--- src/rtl/alu_issue_queue.sv ---
// ALU operand queue (DEPTH-entry FIFO) plus registered result stage. Results appear 2 cycles after acceptance, 1/cycle.
// Backpressure: out_ready low stalls issue; the FIFO fills and in_ready drops when count reaches DEPTH.

// Generic FIFO with a registered head entry; pop/push may coincide.
// No internal overflow/underflow guard: the caller qualifies push_vld/pop_vld.
module fifo #(
  parameter int W     = 8,
  parameter int DEPTH = 4
) (
  input  logic                     core_clk,
  input  logic                     arst_n,
  input  logic                     push_vld,
  input  logic [W-1:0]             push_dat,
  input  logic                     pop_vld,
  output logic [W-1:0]             head_dat,
  output logic [$clog2(DEPTH):0]   count
);
  localparam int AW = $clog2(DEPTH);

  logic [W-1:0]  mem [DEPTH];
  logic [AW-1:0] wr_ptr;
  logic [AW-1:0] rd_ptr;

  // Storage carries no reset; the owner masks the head while empty.
  always_ff @(posedge core_clk) begin
    if (push_vld) mem[wr_ptr] <= push_dat;
  end

  always_ff @(posedge core_clk or negedge arst_n) begin
    if (!arst_n) begin
      wr_ptr <= '0;
      rd_ptr <= '0;
      count  <= '0;
    end else begin
      if (push_vld) wr_ptr <= wr_ptr + 1'b1;
      if (pop_vld)  rd_ptr <= rd_ptr + 1'b1;
      if (push_vld && !pop_vld)
        count <= count + 1'b1;
      else if (!push_vld && pop_vld)
        count <= count - 1'b1;
    end
  end

  assign head_dat = mem[rd_ptr];
endmodule

// Queue + result register around an external combinational ALU.
module alu_issue_queue #(
  parameter int DEPTH = 4
) (
  input  logic                   clk,
  input  logic                   reset,
  input  logic                   in_valid,
  output logic                   in_ready,
  input  logic [31:0]            in_a,
  input  logic [31:0]            in_b,
  input  logic [2:0]             in_op,
  output logic [31:0]            alu_a,
  output logic [31:0]            alu_b,
  output logic [2:0]             alu_op,
  input  logic [31:0]            alu_c,
  output logic                   out_valid,
  input  logic                   out_ready,
  output logic [31:0]            out_c,
  output logic [2:0]             out_op,
  output logic [$clog2(DEPTH):0] count,
  output logic [15:0]            done_cnt
);
  localparam int CW = $clog2(DEPTH) + 1;

  typedef struct packed {
    logic [31:0] a;
    logic [31:0] b;
    logic [2:0]  op;
  } cmd_t;

  cmd_t in_cmd;
  cmd_t head_cmd;
  logic empty;
  logic push;
  logic issue;
  logic handshake;

  assign in_cmd = '{a: in_a, b: in_b, op: in_op};

  fifo #(
    .W    ($bits(cmd_t)),
    .DEPTH(DEPTH)
  ) u_fifo (
    .core_clk(clk),
    .arst_n  (reset),
    .push_vld(push),
    .push_dat(in_cmd),
    .pop_vld (issue),
    .head_dat(head_cmd),
    .count   (count)
  );

  // No full bypass: a pop in the same cycle does not open a slot.
  assign empty     = (count == '0);
  assign in_ready  = (count != CW'(DEPTH)) && reset;
  assign push      = in_valid && in_ready;
  assign handshake = out_valid && out_ready;
  assign issue     = !empty && (!out_valid || out_ready);

  assign alu_a  = empty ? '0 : head_cmd.a;
  assign alu_b  = empty ? '0 : head_cmd.b;
  assign alu_op = empty ? '0 : head_cmd.op;

  always_ff @(posedge clk or negedge reset) begin
    if (!reset) begin
      out_valid <= 1'b0;
      out_c     <= '0;
      out_op    <= '0;
      done_cnt  <= '0;
    end else begin
      // Issue overrides the drain so a handshake plus issue leaves no bubble.
      if (issue) begin
        out_c     <= alu_c;
        out_op    <= alu_op;
        out_valid <= 1'b1;
      end else if (handshake) begin
        out_valid <= 1'b0;
      end
      if (handshake) done_cnt <= done_cnt + 1'b1;
    end
  end
endmodule

--- config.mk ---
export PLATFORM = asap7
export DESIGN_NAME = alu_issue_queue
export DESIGN_NICKNAME = d
export VERILOG_FILES = /design/src/rtl/alu_issue_queue.sv
export SDC_FILE = /design/constraint.sdc
export NUM_CORES = 1
export LEC_CHECK = 0
export ABC_CLOCK_PERIOD_IN_PS = 573
export BUFFER_PORTS_ARGS = -buffer_cell BUFx2_ASAP7_75t_R
export CAP_MARGIN = 20
export CORE_ASPECT_RATIO = 0.6
export CORE_MARGIN = 1
export CORE_UTILIZATION = 53
export CORNER = WC
export DETAILED_ROUTE_END_ITERATION = 16
export PLACE_DENSITY_LB_ADDON = 0.15
export SLEW_MARGIN = 5
export SYNTH_ARGS = -nofsm -noshare
export SYNTH_HDL_FRONTEND = slang
export SYNTH_SLANG_ARGS = --single-unit
--- constraint.sdc ---
# times in ps, capacitances in fF
create_clock -name clk -period 573 [get_ports clk]
set_input_delay 57.3 -clock clk [delete_from_list [all_inputs] [get_ports clk]]
set_output_delay 57.3 -clock clk [all_outputs]
set_load 2 [all_outputs]
--- asap7_excerpts/config.mk ---
# From asap7/config.mk (excerpt)
# The design's config.mk overrides what is set with ?=.
export DONT_USE_CELLS          = *x1p*_ASAP7* *xp*_ASAP7*
export DONT_USE_CELLS          += SDF* ICG*
export PLACE_DENSITY ?= 0.60
export MIN_ROUTING_LAYER       ?= M2
export MIN_CLK_ROUTING_LAYER   ?= M4
export MAX_ROUTING_LAYER       ?= M7
--- asap7_excerpts/tech.lef ---
# From asap7/lef/asap7_tech_1x_201209.lef (excerpt)
LAYER M2
  TYPE ROUTING ;
  DIRECTION HORIZONTAL ;
  WIDTH 0.018 ;
  PITCH 0.045 0.036 ;
END M2
LAYER M3
  TYPE ROUTING ;
  DIRECTION VERTICAL ;
  PITCH 0.036 ;
  WIDTH 0.018 ;
END M3
LAYER M4
  TYPE ROUTING ;
  DIRECTION HORIZONTAL ;
  PITCH 0.048 ;
  WIDTH 0.024 ;
END M4
LAYER M5
  TYPE ROUTING ;
  DIRECTION VERTICAL ;
  PITCH 0.048 ;
  WIDTH 0.024 ;
END M5
LAYER M6
  TYPE ROUTING ;
  DIRECTION HORIZONTAL ;
  PITCH 0.064 ;
  WIDTH 0.032 ;
END M6
LAYER M7
  TYPE ROUTING ;
  DIRECTION VERTICAL ;
  PITCH 0.064 ;
  WIDTH 0.032 ;
  TYPE ROUTING ;
  DIRECTION VERTICAL ;
END M7
# From asap7/lef/asap7sc7p5t_28_R_1x_220121a.lef (excerpt)
SITE asap7sc7p5t
  CLASS CORE ;
  SIZE 0.054 BY 0.270 ;
END asap7sc7p5t
--- asap7_excerpts/setRC.tcl ---
# From asap7/setRC.tcl (excerpt)
# Resistance in kohm and capacitance in fF, per um of wire. Final timing uses extracted values instead.
set_layer_rc -layer M2 -resistance 4.62311E-02 -capacitance 1.84542E-01
set_layer_rc -layer M3 -resistance 3.63251E-02 -capacitance 1.53955E-01
set_layer_rc -layer M4 -resistance 2.03083E-02 -capacitance 1.89434E-01
set_layer_rc -layer M5 -resistance 1.93005E-02 -capacitance 1.71593E-01
set_layer_rc -layer M6 -resistance 1.18619E-02 -capacitance 1.76146E-01
set_layer_rc -layer M7 -resistance 1.25311E-02 -capacitance 1.47030E-01
set_wire_rc -signal -resistance 3.23151E-02 -capacitance 1.73323E-01
set_wire_rc -clock -resistance 5.13971E-02 -capacitance 1.44549E-01
--- asap7_excerpts/cells.lib ---
/* Excerpt of the cell library that the flow read, with its values unchanged. Cells: for some kinds
   of gate, the type with the most total area after synthesis of run 1. Some cells of the worst
   setup path after synthesis of run 1 are included. Delay tables are given for some arcs of that
   path. All files have the units and conditions of the first. Everything else is left out. */
/* asap7/lib/NLDM/asap7sc7p5t_AO_RVT_SS_nldm_211120.lib.gz */
library (asap7sc7p5t_AO_RVT_SS_nldm_211120) {
  delay_model : table_lookup;
  capacitive_load_unit (1,ff);
  leakage_power_unit : "1pW";
  time_unit : "1ps";
  voltage_unit : "1V";
  nom_temperature : 100;
  nom_voltage : 0.63;
  operating_conditions (PVT_0P63V_100C) {
    process : 1;
    temperature : 100;
    voltage : 0.63;
  }
  cell (AO21x1_ASAP7_75t_R) {
    area : 0.08748;
    leakage_power () {
      value : 1595.57;
    }
    pin (Y) {
      direction : output;
      function : "(A1 * A2) + (B)";
      max_capacitance : 46.08;
    }
    pin (A1) {
      direction : input;
      capacitance : 0.514506;
      rise_capacitance : 0.514506;
      fall_capacitance : 0.50706;
    }
    pin (A2) {
      direction : input;
      capacitance : 0.528252;
      rise_capacitance : 0.528014;
      fall_capacitance : 0.528252;
    }
    pin (B) {
      direction : input;
      capacitance : 0.529141;
      rise_capacitance : 0.525341;
      fall_capacitance : 0.529141;
    }
  }
}
/* asap7/lib/NLDM/asap7sc7p5t_INVBUF_RVT_SS_nldm_220122.lib.gz */
library (asap7sc7p5t_INVBUF_RVT_SS_nldm_211120) {
  lu_table_template (delay_template_7x7_x1) {
    variable_1 : input_net_transition;
    variable_2 : total_output_net_capacitance;
  }
  cell (BUFx2_ASAP7_75t_R) {
    area : 0.0729;
    pin (Y) {
      direction : output;
      function : "A";
      max_capacitance : 92.16;
      timing () {
        related_pin : "A";
        timing_sense : positive_unate;
        timing_type : combinational;
        cell_fall (delay_template_7x7_x1) {
          index_1 ("5, 10, 20, 40, 80, 160, 320");
          index_2 ("1.44, 2.88, 5.76, 11.52, 23.04, 46.08, 92.16");
          values ( \
            "27.6902, 32.3373, 40.2369, 54.6986, 82.7959, 138.678, 250.223", \
            "29.3422, 33.9744, 41.8852, 56.3616, 84.4575, 140.361, 251.908", \
            "32.9584, 37.607, 45.5072, 60.0092, 88.1342, 144.035, 255.588", \
            "39.9892, 44.6455, 52.5143, 66.8659, 94.9252, 150.788, 262.339", \
            "51.0861, 56.051, 64.2226, 78.8034, 106.827, 162.144, 273.686", \
            "65.5947, 71.0918, 79.6918, 94.6481, 122.853, 178.479, 288.892", \
            "84.2326, 90.3932, 99.7744, 115.247, 143.56, 199.475, 310.949" \
          );
        }
      }
    }
    pin (A) {
      direction : input;
      capacitance : 0.5065;
      rise_capacitance : 0.5065;
      fall_capacitance : 0.506375;
    }
  }
}
/* asap7/lib/NLDM/asap7sc7p5t_OA_RVT_SS_nldm_211120.lib.gz */
library (asap7sc7p5t_OA_RVT_SS_nldm_211120) {
  cell (OA211x2_ASAP7_75t_R) {
    area : 0.11664;
    leakage_power () {
      value : 2244.72;
    }
    pin (Y) {
      direction : output;
      function : "(A1 * B * C) + (A2 * B * C)";
      max_capacitance : 92.16;
    }
    pin (A1) {
      direction : input;
      capacitance : 0.452518;
      rise_capacitance : 0.450054;
      fall_capacitance : 0.452518;
    }
    pin (A2) {
      direction : input;
      capacitance : 0.481403;
      rise_capacitance : 0.481403;
      fall_capacitance : 0.480953;
    }
    pin (B) {
      direction : input;
      capacitance : 0.364942;
      rise_capacitance : 0.364942;
      fall_capacitance : 0.359935;
    }
    pin (C) {
      direction : input;
      capacitance : 0.375156;
      rise_capacitance : 0.375156;
      fall_capacitance : 0.368269;
    }
  }
}
/* asap7/lib/NLDM/asap7sc7p5t_SEQ_RVT_SS_nldm_220123.lib */
library (asap7sc7p5t_SEQ_RVT_SS_nldm_220123) {
  cell (DFFHQNx1_ASAP7_75t_R) {
    area : 0.2916;
    leakage_power () {
      value : 3148.24;
    }
    pin (QN) {
      direction : output;
      function : "IQN";
      max_capacitance : 46.08;
    }
    pin (CLK) {
      direction : input;
      capacitance : 0.446638;
      rise_capacitance : 0.446567;
      fall_capacitance : 0.446638;
    }
    pin (D) {
      direction : input;
      capacitance : 0.524726;
      rise_capacitance : 0.524726;
      fall_capacitance : 0.518657;
    }
    ff (IQN,IQNN) {
      clocked_on : "CLK";
      next_state : "!D";
    }
  }
}
/* asap7/lib/NLDM/asap7sc7p5t_SIMPLE_RVT_SS_nldm_211120.lib.gz */
library (asap7sc7p5t_SIMPLE_RVT_SS_nldm_211120) {
  lu_table_template (delay_template_7x7_x1) {
    variable_1 : input_net_transition;
    variable_2 : total_output_net_capacitance;
  }
  cell (AND2x2_ASAP7_75t_R) {
    area : 0.08748;
    pin (Y) {
      direction : output;
      function : "(A * B)";
      max_capacitance : 92.16;
      timing () {
        related_pin : "B";
        timing_sense : positive_unate;
        timing_type : combinational;
        cell_fall (delay_template_7x7_x1) {
          index_1 ("5, 10, 20, 40, 80, 160, 320");
          index_2 ("1.44, 2.88, 5.76, 11.52, 23.04, 46.08, 92.16");
          values ( \
            "28.4799, 33.1928, 41.1152, 55.6228, 83.7529, 139.663, 251.243", \
            "30.1334, 34.8366, 42.7967, 57.3146, 85.4659, 141.352, 252.937", \
            "33.7086, 38.4094, 46.3877, 60.9097, 89.1309, 145.002, 256.54", \
            "40.9098, 45.5245, 53.4123, 67.8477, 96.0312, 151.862, 263.44", \
            "52.0512, 57.0897, 65.2995, 79.9126, 107.983, 163.351, 274.894", \
            "67.3305, 72.7524, 81.4372, 96.4364, 124.595, 180.207, 290.629", \
            "87.5312, 93.6967, 103.125, 118.586, 147.11, 203.057, 314.595" \
          );
        }
      }
    }
    pin (A) {
      direction : input;
      capacitance : 0.447496;
      rise_capacitance : 0.447496;
      fall_capacitance : 0.437154;
    }
    pin (B) {
      direction : input;
      capacitance : 0.490388;
      rise_capacitance : 0.489888;
      fall_capacitance : 0.490388;
    }
  }
  cell (NOR2x1_ASAP7_75t_R) {
    area : 0.08748;
    leakage_power () {
      value : 1352.53;
    }
    pin (Y) {
      direction : output;
      function : "(!A * !B)";
      max_capacitance : 46.08;
    }
    pin (A) {
      direction : input;
      capacitance : 0.940205;
      rise_capacitance : 0.913092;
      fall_capacitance : 0.940205;
    }
    pin (B) {
      direction : input;
      capacitance : 0.955654;
      rise_capacitance : 0.955654;
      fall_capacitance : 0.953931;
    }
  }
}
### Cells and area after synthesis of run 1, for the excerpt's cell types

Instances and area
* DFFHQNx1: count 268, total area 78.149 µm²
* AO21x1: count 310, total area 27.119 µm²
* NOR2x1: count 275, total area 24.057 µm²
* OA211x2: count 132, total area 15.396 µm²
* BUFx2: count 116, total area 8.456 µm²
* AND2x2: count 41, total area 3.587 µm²
* types not in the excerpt (17): count 505, total area 55.696 µm²
* all cells: count 1647, total area 212.460 µm²

### Worst setup path after synthesis of run 1, arc by arc

Ideal clock, no wire load.

* path type: register -> register
* launch clock arrival: 0.0 ps

Arc by arc
* DFFASRHQNx1: timing arc CLK->QN, edges rise->fall, slew at the input 0.0 ps, load capacitance 5.41 fF, cell delay 120.1 ps
* NAND3x1: timing arc B->Y, edges fall->rise, slew at the input 83.7 ps, load capacitance 4.23 fF, cell delay 69.0 ps
* OAI21x1: timing arc B->Y, edges rise->fall, slew at the input 86.5 ps, load capacitance 2.79 fF, cell delay 44.3 ps
* BUFx2: timing arc A->Y, edges fall->fall, slew at the input 50.1 ps, load capacitance 6.45 fF, cell delay 57.2 ps
* BUFx2: timing arc A->Y, edges fall->fall, slew at the input 39.4 ps, load capacitance 5.26 fF, cell delay 50.9 ps
* AND2x2: timing arc B->Y, edges fall->fall, slew at the input 33.4 ps, load capacitance 1.40 fF, cell delay 38.4 ps
* FAx1: timing arc CI->CON, edges fall->rise, slew at the input 15.4 ps, load capacitance 1.46 fF, cell delay 40.6 ps
* NOR2x1: timing arc A->Y, edges rise->fall, slew at the input 84.9 ps, load capacitance 0.53 fF, cell delay 31.6 ps
* AO21x1: timing arc A2->Y, edges fall->fall, slew at the input 29.7 ps, load capacitance 0.77 fF, cell delay 35.8 ps
* XNOR2x2: timing arc B->Y, edges fall->rise, slew at the input 16.0 ps, load capacitance 0.53 fF, cell delay 42.3 ps

* data arrival time: 530.2 ps
* data required time: 538.4 ps
* setup slack: 8.2 ps

==> impl_metrics.csv, run 1 <==
group,metric,value,unit
route,drt_iter0_markers,425,
sta,slew_violations,0,
floorplan,die_h,17.5,um
global_route,grtUsageTotal,0.104,
synth,yosysWarnings,1,
floorplan,die-area,488,um2
global_route,grt_max_degree,69,
outcome,violations,"negative setup slack",
cells_and_area,fin_cells,2214,
synth,yosysTopAreaCell,"DFFHQNx1",
place,io_buffers,225,
worst_setup_path,cp.arrival,517,ps
route,wl_per_cell,1.94,um
place,place_inst,1995,
route,detail-route-antenna-nets,0,
hold_path,min_path_type,"in2async",
place,dp_hpwl,2740,um
synth,post-synth-top-count-cell,"AO21x1",
global_route,grt_overflow,0,
worst_setup_path,r2r_end,"u_fifo.mem[0][4]",
synth,async_reset_ff_frac,0.180,
route,drc,0,
sta,hold_viol,0,
clock_network,root_buffer,"BUFx8",
sta,min_period,574,ps
sta,min_period_over_period,1.00,
clock_network,tritoncts,"done",
synth,ys_types,23,
worst_setup_path,end_kind,"primary output",
route,wl,4300,um
sta,maxSlewHeadroom,0.431,
worst_setup_path,reg2reg_from,"u_fifo.count[0]",
worst_setup_path,crit_type,"reg2out",
clock_network,clk_latency,124,ps
sta,fin_ws,-1.41,ps
floorplan,rows,57,
worst_setup_path,critPathCapture,"alu_b[25]",
clock_network,cts_buffers,18,
worst_setup_path,cp_max_fo,58,
power,peakVddDrop,4.94,mV
synth,syn_area,212,um2
synth,ys.flop_type,"DFFHQNx1",
power,leakage,2710,nW
clock_network,cts_sinks,327,
sta,tns,-1.41,ps
worst_setup_path,crit_required,516,ps
floorplan,die_w,27.8,um
floorplan,core_area,397,um2
outcome,outcome,"finished with violations",
cells_and_area,fin_nets,2163,
sta,finalSetupViolations,1,
worst_setup_path,r2r_cells,7,
clock_network,clkTransAtPathRegs,25,ps
synth,syn_avg_cell_area,0.129,um2
route,num_vias,15105,
floorplan,start_util,0.535,
cells_and_area,drive_above_1_share,0.361,
sta,fin_skew,11.3,ps
sta,max_freq,1.74,GHz
place,pre_cts_slack,33.3,ps
cells_and_area,fin_area,254,um2
worst_setup_path,crit_start,"u_fifo.rd_ptr[1]",
route,drt-pass1-iter-count,4,
route,routed_via_density,6.82,
synth,ys_top_cells_by_area,"DFFHQNx1 37%, AO21x1 13%, NOR2x1 11%",
cells_and_area,diodes,0,
synth,synthTopCellsByCount,"310 x AO21x1, 275 x NOR2x1, 268 x DFFHQNx1",
worst_setup_path,worst-r2r-setup-slack,55,ps
sta,worst_pin_slew,182,ps
place,place_area,231,um2
floorplan,io_pins,226,
sta,hold_ws,12.0,ps
synth,syn_inst,1647,
power,power,3.11,mW
synth,seq_area_frac_synth,0.473,
global_route,grt_pass1_vias,13655,
place,place_congestion,0.541,
clock_network,clockBufferDepth,3,
worst_setup_path,crit_path_start_kind,"register",
global_route,grt_pass1_wl,6730,um
cells_and_area,finalCoreUtilization,0.639,
power,power_density,12300,nW/um2
synth,synth.top_cell.area_share,0.368,
cells_and_area,area_growth,19.4,%
synth,ys_ff_latch,327,
clock_network,htree_num_levels,1,
job,maxCapViolCount,0,
[cells in the final DEF (no fill, tap or decap), drive strengths merged]
cell,instances
AND2,41
AND3,5
AO21,310
AOI21,1
BUF,483
CKINVDC,1
DFFASRHQN,59
DFFHQN,268
FA,1
INV,195
NAND2,135
NAND3,1
NOR2,275
OA21,69
OA211,132
OAI21,4
OR2,3
OR3,7
OR4,2
OR5,2
TIEHI,59
XNOR2,18
[critical path, stage by stage, from the launching register on]
cell         delay (ps)
DFFASRHQNx1         113
BUFx6f               52
BUFx16f              44
NAND2x1              39
OA211x2              45
OA21x2               34
BUFx2                33
[power by group]
group,switching [mW],internal (mW)
Clock,0.180,0.203
Sequential,0.196,1.02
Combinational,0.671,0.836
Total,1.05,2.06
[logic make-up (layout without fill, tap and decap cells)]
kind of cell               after synthesis  in the layout  synth area share
AOI/OAI and AO/OA                      516            516             0.236
xor gates and xnor gates                18             18            0.0139
DFF                                    327            327             0.473
other                                    1             59          0.000206
adders and majority gates                1              1          0.000961
and+or+nand+nor                        471            471             0.195
buffers and inverters                  313            679            0.0812
[timing repair]
item,in CTS,in global routing
hold endpoints to repair,361,4
hold buffers,168,1
setup buffers,0,16
pin swaps,0,0
endpoints found under the setup margin,64,63
gates cloned,0,2
gates resized for setup,15,17
[how the worst min path moves through the flow]
stage                       startpoint                to  slack (ps)  cells after the start
after detailed placement  done_cnt[15]      done_cnt[15]         102                      2
after global placement    done_cnt[15]      done_cnt[15]         100                      2
after floorplan                  reset       done_cnt[0]          29                      0
after global routing             reset       done_cnt[2]           6                      3
after CTS                     in_op[1]  u_fifo.mem[0][1]         0.6                      3
final                            reset       done_cnt[3]          12                      3
[layer usage]
layer / wire length, um / track usage / up-vias / share of wire
M1: - / - / 6065 / -
M2: 1780 / 0.264 / 8036 / 0.41
M3: 1960 / 0.202 / 820 / 0.46
M4: 400 / 0.0220 / 184 / 0.093
M5: 161 / 0.0219 / 0 / 0.037
M6: 0 / 0 / 0 / 0
M7: 0 / 0 / - / 0
[final cells by class]
class	count	area [um2]
Clock inverter	2	0.481
Inverter	193	8.49
Timing Repair inverter	1	0.0583
Fill cell	2047	144
Sequential cell	327	101
Tap cell	143	4.17
Multi-Input combinational cell	1006	94.8
Timing Repair Buffer	453	35.5
Clock buffer	30	7.13
Tie cell	59	2.58
[sequential cells by signal, indices dropped and copies added (netlist names)]
| signal | count |
|---|---|
| u_fifo.rd_ptr | 2 |
| out_valid | 1 |
| u_fifo.mem | 268 |
| done_cnt | 16 |
| out_op | 3 |
| out_c | 32 |
| u_fifo.count | 3 |
| u_fifo.wr_ptr | 2 |
(Power assumes the default switching activity.)
==> run 2: changes to the inputs <==
--- a/config.mk
+++ b/config.mk
@@ -12,6 +12,7 @@
 export CORE_MARGIN = 1
 export CORE_UTILIZATION = 53
 export CORNER = WC
+export CTS_CLUSTER_SIZE = 14
 export DETAILED_ROUTE_END_ITERATION = 16
 export PLACE_DENSITY_LB_ADDON = 0.15
 export SLEW_MARGIN = 5
==> constraint.sdc (replaced) <==
# times in ps, capacitances in fF
create_clock -name clk -period 573 [get_ports clk]
set_input_delay 57.3 -clock clk [delete_from_list [all_inputs] [get_ports clk]]
set_output_delay 57.3 -clock clk [all_outputs]
set_load 10 [all_outputs]
==> impl_metrics.csv, run 2 (synthesis results as in run 1) <==
group,metric,value,unit
outcome,outcome,"completed",
power,power_density,14600,nW/um2
cells_and_area,regMostFlops,"u_fifo.mem",
global_route,grt_max_degree,69,
sta,min_period,568,ps
clock_network,clockBufferDepth,3,
cells_and_area,diodes,0,
route,detail-route-antenna-nets,0,
route,wl_per_cell,1.94,um
worst_setup_path,cp_max_fo,45,
route,drc,0,
global_route,grt_pass1_wl,6940,um
place,dp_hpwl,2680,um
clock_network,tritoncts,"done",
floorplan,core_area,397,um2
floorplan,die_h,17.5,um
worst_setup_path,end_kind,"primary output",
job,maxCapViolCount,0,
sta,min_period_over_period,0.991,
route,m2_length,1790,um
worst_setup_path,crit_path_start_kind,"register",
place,pre_cts_slack,63.2,ps
clock_network,root_buffer,"BUFx8",
cells_and_area,fin_nets,2194,
floorplan,io_pins,226,
power,peakVddDrop,5.91,mV
floorplan,die-area,488,um2
place,io_buffers,225,
global_route,grt_overflow,0,
route,wl_m4,405,um
floorplan,die_w,27.8,um
route,route.m3.wl,1970,um
route,num_vias,15199,
floorplan,rows,57,
sta,tns,0,ps
cells_and_area,fill_cells,1999,
cells_and_area,area_growth,22.4,%
clock_network,cts_buffers,27,
route,wl,4340,um
sta,worst_pin_slew,226,ps
clock_network,htree_num_levels,1,
global_route,grtUsageTotal,0.107,
worst_setup_path,cp.arrival,511,ps
hold_path,min_path_type,"in2reg",
sta,rsz0062_at_grt,"yes",
worst_setup_path,crit_type,"reg2out",
sta,maxSlewHeadroom,0.292,
sta,hold_viol,0,
route,routed_via_density,6.79,
sta,fin_skew,14.2,ps
sta,fin_ws,4.99,ps
power,leakage,2850,nW
route,drt-pass1-iter-count,4,
power,power,3.80,mW
cells_and_area,final_cell_mix,"379 x BUFx2, 310 x AO21x1, 275 x NOR2x1",
sta,max_freq,1.76,GHz
route,drt_iter0_markers,278,
place,place_congestion,0.543,
cells_and_area,largest_register_ffs,268,
clock_network,cts_sinks,327,
floorplan,start_util,0.535,
global_route,grt_pass1_vias,14109,
cells_and_area,top_regs,"u_fifo.mem: 268 flops, out_c: 32 flops, done_cnt: 16 flops",
clock_network,clk_latency,136,ps
worst_setup_path,crit_required,516,ps
sta,finalSetupViolations,0,
clock_network,clkTransAtPathRegs,20,ps
cells_and_area,drive_above_1_share,0.370,
cells_and_area,layout_commonest_cell,"BUFx2",
sta,slew_violations,0,
==> run 2: cell count changes in the layout (fill, tap and decap cells not counted), moves of 7 or more <==
cell | previous run | this run
BUFx2 | 421 | 379
BUFx6f | 8 | 43
BUFx4f | 6 | 14
BUFx16f | 18 | 25
BUFx3 | 9 | 37
==> run 2: power by group <==
part | internal, mW | total (mW) | switching [mW]
logic | 0.937 | 2.14 | 1.20
clock network | 0.249 | 0.439 | 0.189
registers | 1.03 | 1.22 | 0.194
==> run 2: final cells by class <==
class                           count  area (um2)  share of cell area
Clock buffer                       34        8.73              0.0336
Tap cell                          143        4.17              0.0160
Multi-Input combinational cell   1006        94.9               0.365
Tie cell                           59        2.58             0.00992
Timing Repair inverter              1      0.0583            0.000224
Timing Repair Buffer              475        40.2               0.155
Inverter                          193        8.50              0.0327
Clock inverter                      1       0.350             0.00135
Sequential cell                   327         101               0.387
==> run 2: what timing repair did <==
action                     CTS  global route
pin swaps                    0            20
setup endpoints to repair   67            67
gates cloned                 3             0
setup buffers               10             2
gates resized for setup     83            84
hold buffers               199             1
hold endpoints to repair   361             1
==> run 2: critical path, stage by stage (launching register included) <==
cell         delay [ps]
DFFASRHQNx1          86
BUFx6f               35
BUFx12f              29
BUFx12f              40
NAND2x1              21
OA211x2              56
OA21x2               44
BUFx4f               43
==> run 2: per-stage QoR <==
stage	utilization	area [um2]	instances	hold WS (ps)
2_1_floorplan	-	215	1705	29.1
3_3_place_gp	0.582	231	1991	100
3_5_place_dp	0.582	231	1991	102
4_1_cts	0.649	258	2238	0.153
5_1_grt	0.655	260	2239	0.334
6_report	0.655	260	2239	5.61
==> run 2: final timing paths <==
path                                  start                 to  slack (ps)  cells after the start
max                        u_fifo.rd_ptr[1]          alu_a[27]           5                      7
min                                alu_c[2]           out_c[2]           6                      4
max reg2reg                 u_fifo.count[0]  u_fifo.mem[3][51]          41                      7
min reg2reg                    done_cnt[14]       done_cnt[15]          98                      2
max in group asynchronous             reset       done_cnt[14]         495                      4
min in group asynchronous             reset        done_cnt[3]          26                      4
==> run 2: layer usage <==
layer,up-vias,global-route usage
M5,2,0.0235
M6,0,0
M4,194,0.0245
M3,810,0.205
M2,8072,0.270
M1,6121,-
M7,-,0
==> run 3: changes to the inputs <==
--- a/config.mk
+++ b/config.mk
@@ -5,6 +5,7 @@
 export SDC_FILE = /design/constraint.sdc
 export NUM_CORES = 1
 export LEC_CHECK = 0
+export ABC_AREA = 1
 export ABC_CLOCK_PERIOD_IN_PS = 573
 export BUFFER_PORTS_ARGS = -buffer_cell BUFx2_ASAP7_75t_R
 export CAP_MARGIN = 20
@@ -19,3 +20,4 @@
 export SYNTH_ARGS = -nofsm -noshare
 export SYNTH_HDL_FRONTEND = slang
 export SYNTH_SLANG_ARGS = --single-unit
+export TNS_END_PERCENT = 1
==> impl_metrics.csv, run 3 <==
group,metric,value,unit
worst_setup_path,cp_max_fo,38,
route,wl_per_cell,2.16,um
worst_setup_path,end_kind,"primary output",
outcome,outcome,"completed",
global_route,grt_overflow,0,
cells_and_area,fin_cells,2165,
cells_and_area,fin_area,260,um2
worst_setup_path,crit_required,516,ps
clock_network,tritoncts,"done",
synth,ys_types,25,
worst_setup_path,worst-r2r-setup-slack,62,ps
worst_setup_path,cp.arrival,504,ps
synth,yosysTopAreaCell,"DFFHQNx1",
sta,worst_pin_slew,230,ps
floorplan,die-area,483,um2
cells_and_area,fin_nets,2119,
synth,synthTopCellsByCount,"442 x AO21x1, 268 x DFFHQNx1, 158 x NOR2x1",
route,drt_iter0_markers,280,
floorplan,io_pins,226,
route,routed_via_density,7.16,
cells_and_area,finalCoreUtilization,0.669,
sta,slew_violations,0,
global_route,grt_pass1_wl,7310,um
place,place_congestion,0.540,
clock_network,clockBufferDepth,3,
sta,hold_ws,7.25,ps
clock_network,root_buffer,"BUFx8",
power,pwr-share-comb,0.574,
sta,maxSlewHeadroom,0.282,
synth,syn_area,210,um2
cells_and_area,regMostFlops,"u_fifo.mem",
sta,rsz0062_at_grt,"yes",
sta,tns,0,ps
sta,fin_ws,11.7,ps
worst_setup_path,crit_path_start_kind,"register",
power,p_clk_frac,0.118,
synth,post-synth-top-count-cell,"AO21x1",
cells_and_area,area_growth,23.4,%
synth,yosysWarnings,1,
sta,min_period,561,ps
route,drc,0,
synth,seq_area_frac_synth,0.478,
sta,min_period_over_period,0.980,
floorplan,start_util,0.542,
global_route,grt_max_degree,66,
sta,max_freq,1.78,GHz
sta,hold_viol,0,
cells_and_area,fill_cells,1971,
hold_path,min_path_type,"in2reg",
cells_and_area,top_regs,"u_fifo.mem: 268 flops, out_c: 32 flops, done_cnt: 16 flops",
route,num_vias,15504,
synth,syn_inst,1534,
worst_setup_path,crit_type,"reg2out",
floorplan,die_h,17.4,um
job,maxCapViolCount,0,
place,place_area,227,um2
global_route,grtUsageTotal,0.114,
clock_network,cts_buffers,27,
clock_network,clk_latency,140,ps
power,p_seq_frac,0.308,
place,pre_cts_slack,77.5,ps
cells_and_area,layout_commonest_cell,"AO21x1",
synth,ys_ff_latch,327,
cells_and_area,largest_register_ffs,268,
power,leakage,2920,nW
synth,synth.top_cell.area_share,0.372,
cells_and_area,final_cell_mix,"441 x AO21x1, 409 x BUFx2, 268 x DFFHQNx1",
floorplan,core_area,388,um2
synth,async_reset_ff_frac,0.180,
sta,fin_skew,17.3,ps
cells_and_area,diodes,0,
synth,ys.flop_type,"DFFHQNx1",
power,swShare,0.418,
place,place_inst,1879,
floorplan,rows,56,
sta,finalSetupViolations,0,
global_route,grt_pass1_vias,14273,
route,drt-pass1-iter-count,5,
route,detail-route-antenna-nets,0,
cells_and_area,drive_above_1_share,0.376,
power,power_density,14600,nW/um2
clock_network,htree_num_levels,1,
power,p_int,2.21,mW
route,wl,4690,um
floorplan,die_w,27.7,um
synth,syn_avg_cell_area,0.137,um2
synth,ys_top_cells_by_area,"DFFHQNx1 37%, AO21x1 18%, DFFASRHQNx1 11%",
place,dp_hpwl,2840,um
power,p_switching,1.59,mW
power,peakVddDrop,6.45,mV
clock_network,cts_sinks,327,
place,io_buffers,225,
power,power,3.80,mW
clock_network,clkTransAtPathRegs,20,ps
-- run 3: cell types whose count changed after synthesis, moves of 18 or more --
cell | before | now
AO21x1 | 310 | 442
INVx1 | 193 | 61
OA211x2 | 132 | 0
NOR2x1 | 275 | 158
OA21x2 | 69 | 139
AOI21x1 | 1 | 64
BUFx2 | 116 | 71
BUFx3 | 4 | 28
XOR2x2 | 0 | 18
-- run 3: critical path, cell delays in order (launching register included) --
cell and delay (ps):
DFFASRHQNx1 91, BUFx6f 41, BUFx12f 34, BUFx12f 37, AO21x1 41, AO21x1 37, AOI21x1 22, BUFx6f 45
-- run 3: worst paths after layout --
check | startpoint | end | cells past startpoint
hold reg to reg | u_fifo.mem[0][36] | u_fifo.mem[0][36] | 2
hold / removal | in_valid | u_fifo.wr_ptr[0] | 4
setup / recovery | u_fifo.rd_ptr[1] | alu_a[10] | 7
setup reg to reg | u_fifo.count[0] | u_fifo.mem[0][1] | 7
max in group asynchronous | reset | out_op[2] | 4
min in group asynchronous | reset | out_c[14] | 4
-- run 3: cell families after synthesis --
family	synth area share
compound gates	0.291
simple gates	0.150
flops	0.478
buf+inv	0.0657
xor+xnor	0.0137
fa+ha+maj	0.000971
other cells	0.000208
-- run 3: timing repair --
action	CTS	global route
pin swaps	8	20
setup endpoints to repair	67	67
setup buffers	7	1
hold buffers	234	1
cloned	4	1
resized for setup	174	32
endpoints found under the hold margin	365	1
-- run 3: cell type report --
class / instances / area (um2) / area share
Inverter: 63 / 2.89 / 0.0111
Clock inverter: 2 / 0.496 / 0.00191
Clock buffer: 36 / 8.88 / 0.0342
Multi-Input combinational cell: 1027 / 96.0 / 0.370
Tie cell: 59 / 2.58 / 0.00994
Sequential cell: 327 / 101 / 0.387
Timing Repair inverter: 1 / 0.0875 / 0.000337
Timing Repair Buffer: 509 / 44.0 / 0.170
Tap cell: 141 / 4.11 / 0.0158
-- run 3: power groups by stage --
| stage | sequential (mW) | clock, mW | combinational (mW) |
|---|---|---|---|
| floorplan | 1.17 | 0 | 1.67 |
| global placement | 1.18 | 0 | 1.94 |
| detailed placement | 1.18 | 0 | 1.94 |
| CTS | 1.17 | 0.451 | 2.15 |
| global route | 1.18 | 0.469 | 2.26 |
| finish | 1.17 | 0.448 | 2.18 |
-- run 3: per-layer routing --
metal | vias up | GRT usage | wire length, um
M1 | 5994 | - | -
M2 | 8358 | 0.283 | 1900
M3 | 932 | 0.220 | 2120
M4 | 220 | 0.0306 | 462
M5 | 0 | 0.0273 | 203
M6 | 0 | 0 | 0
M7 | - | 0 | 0
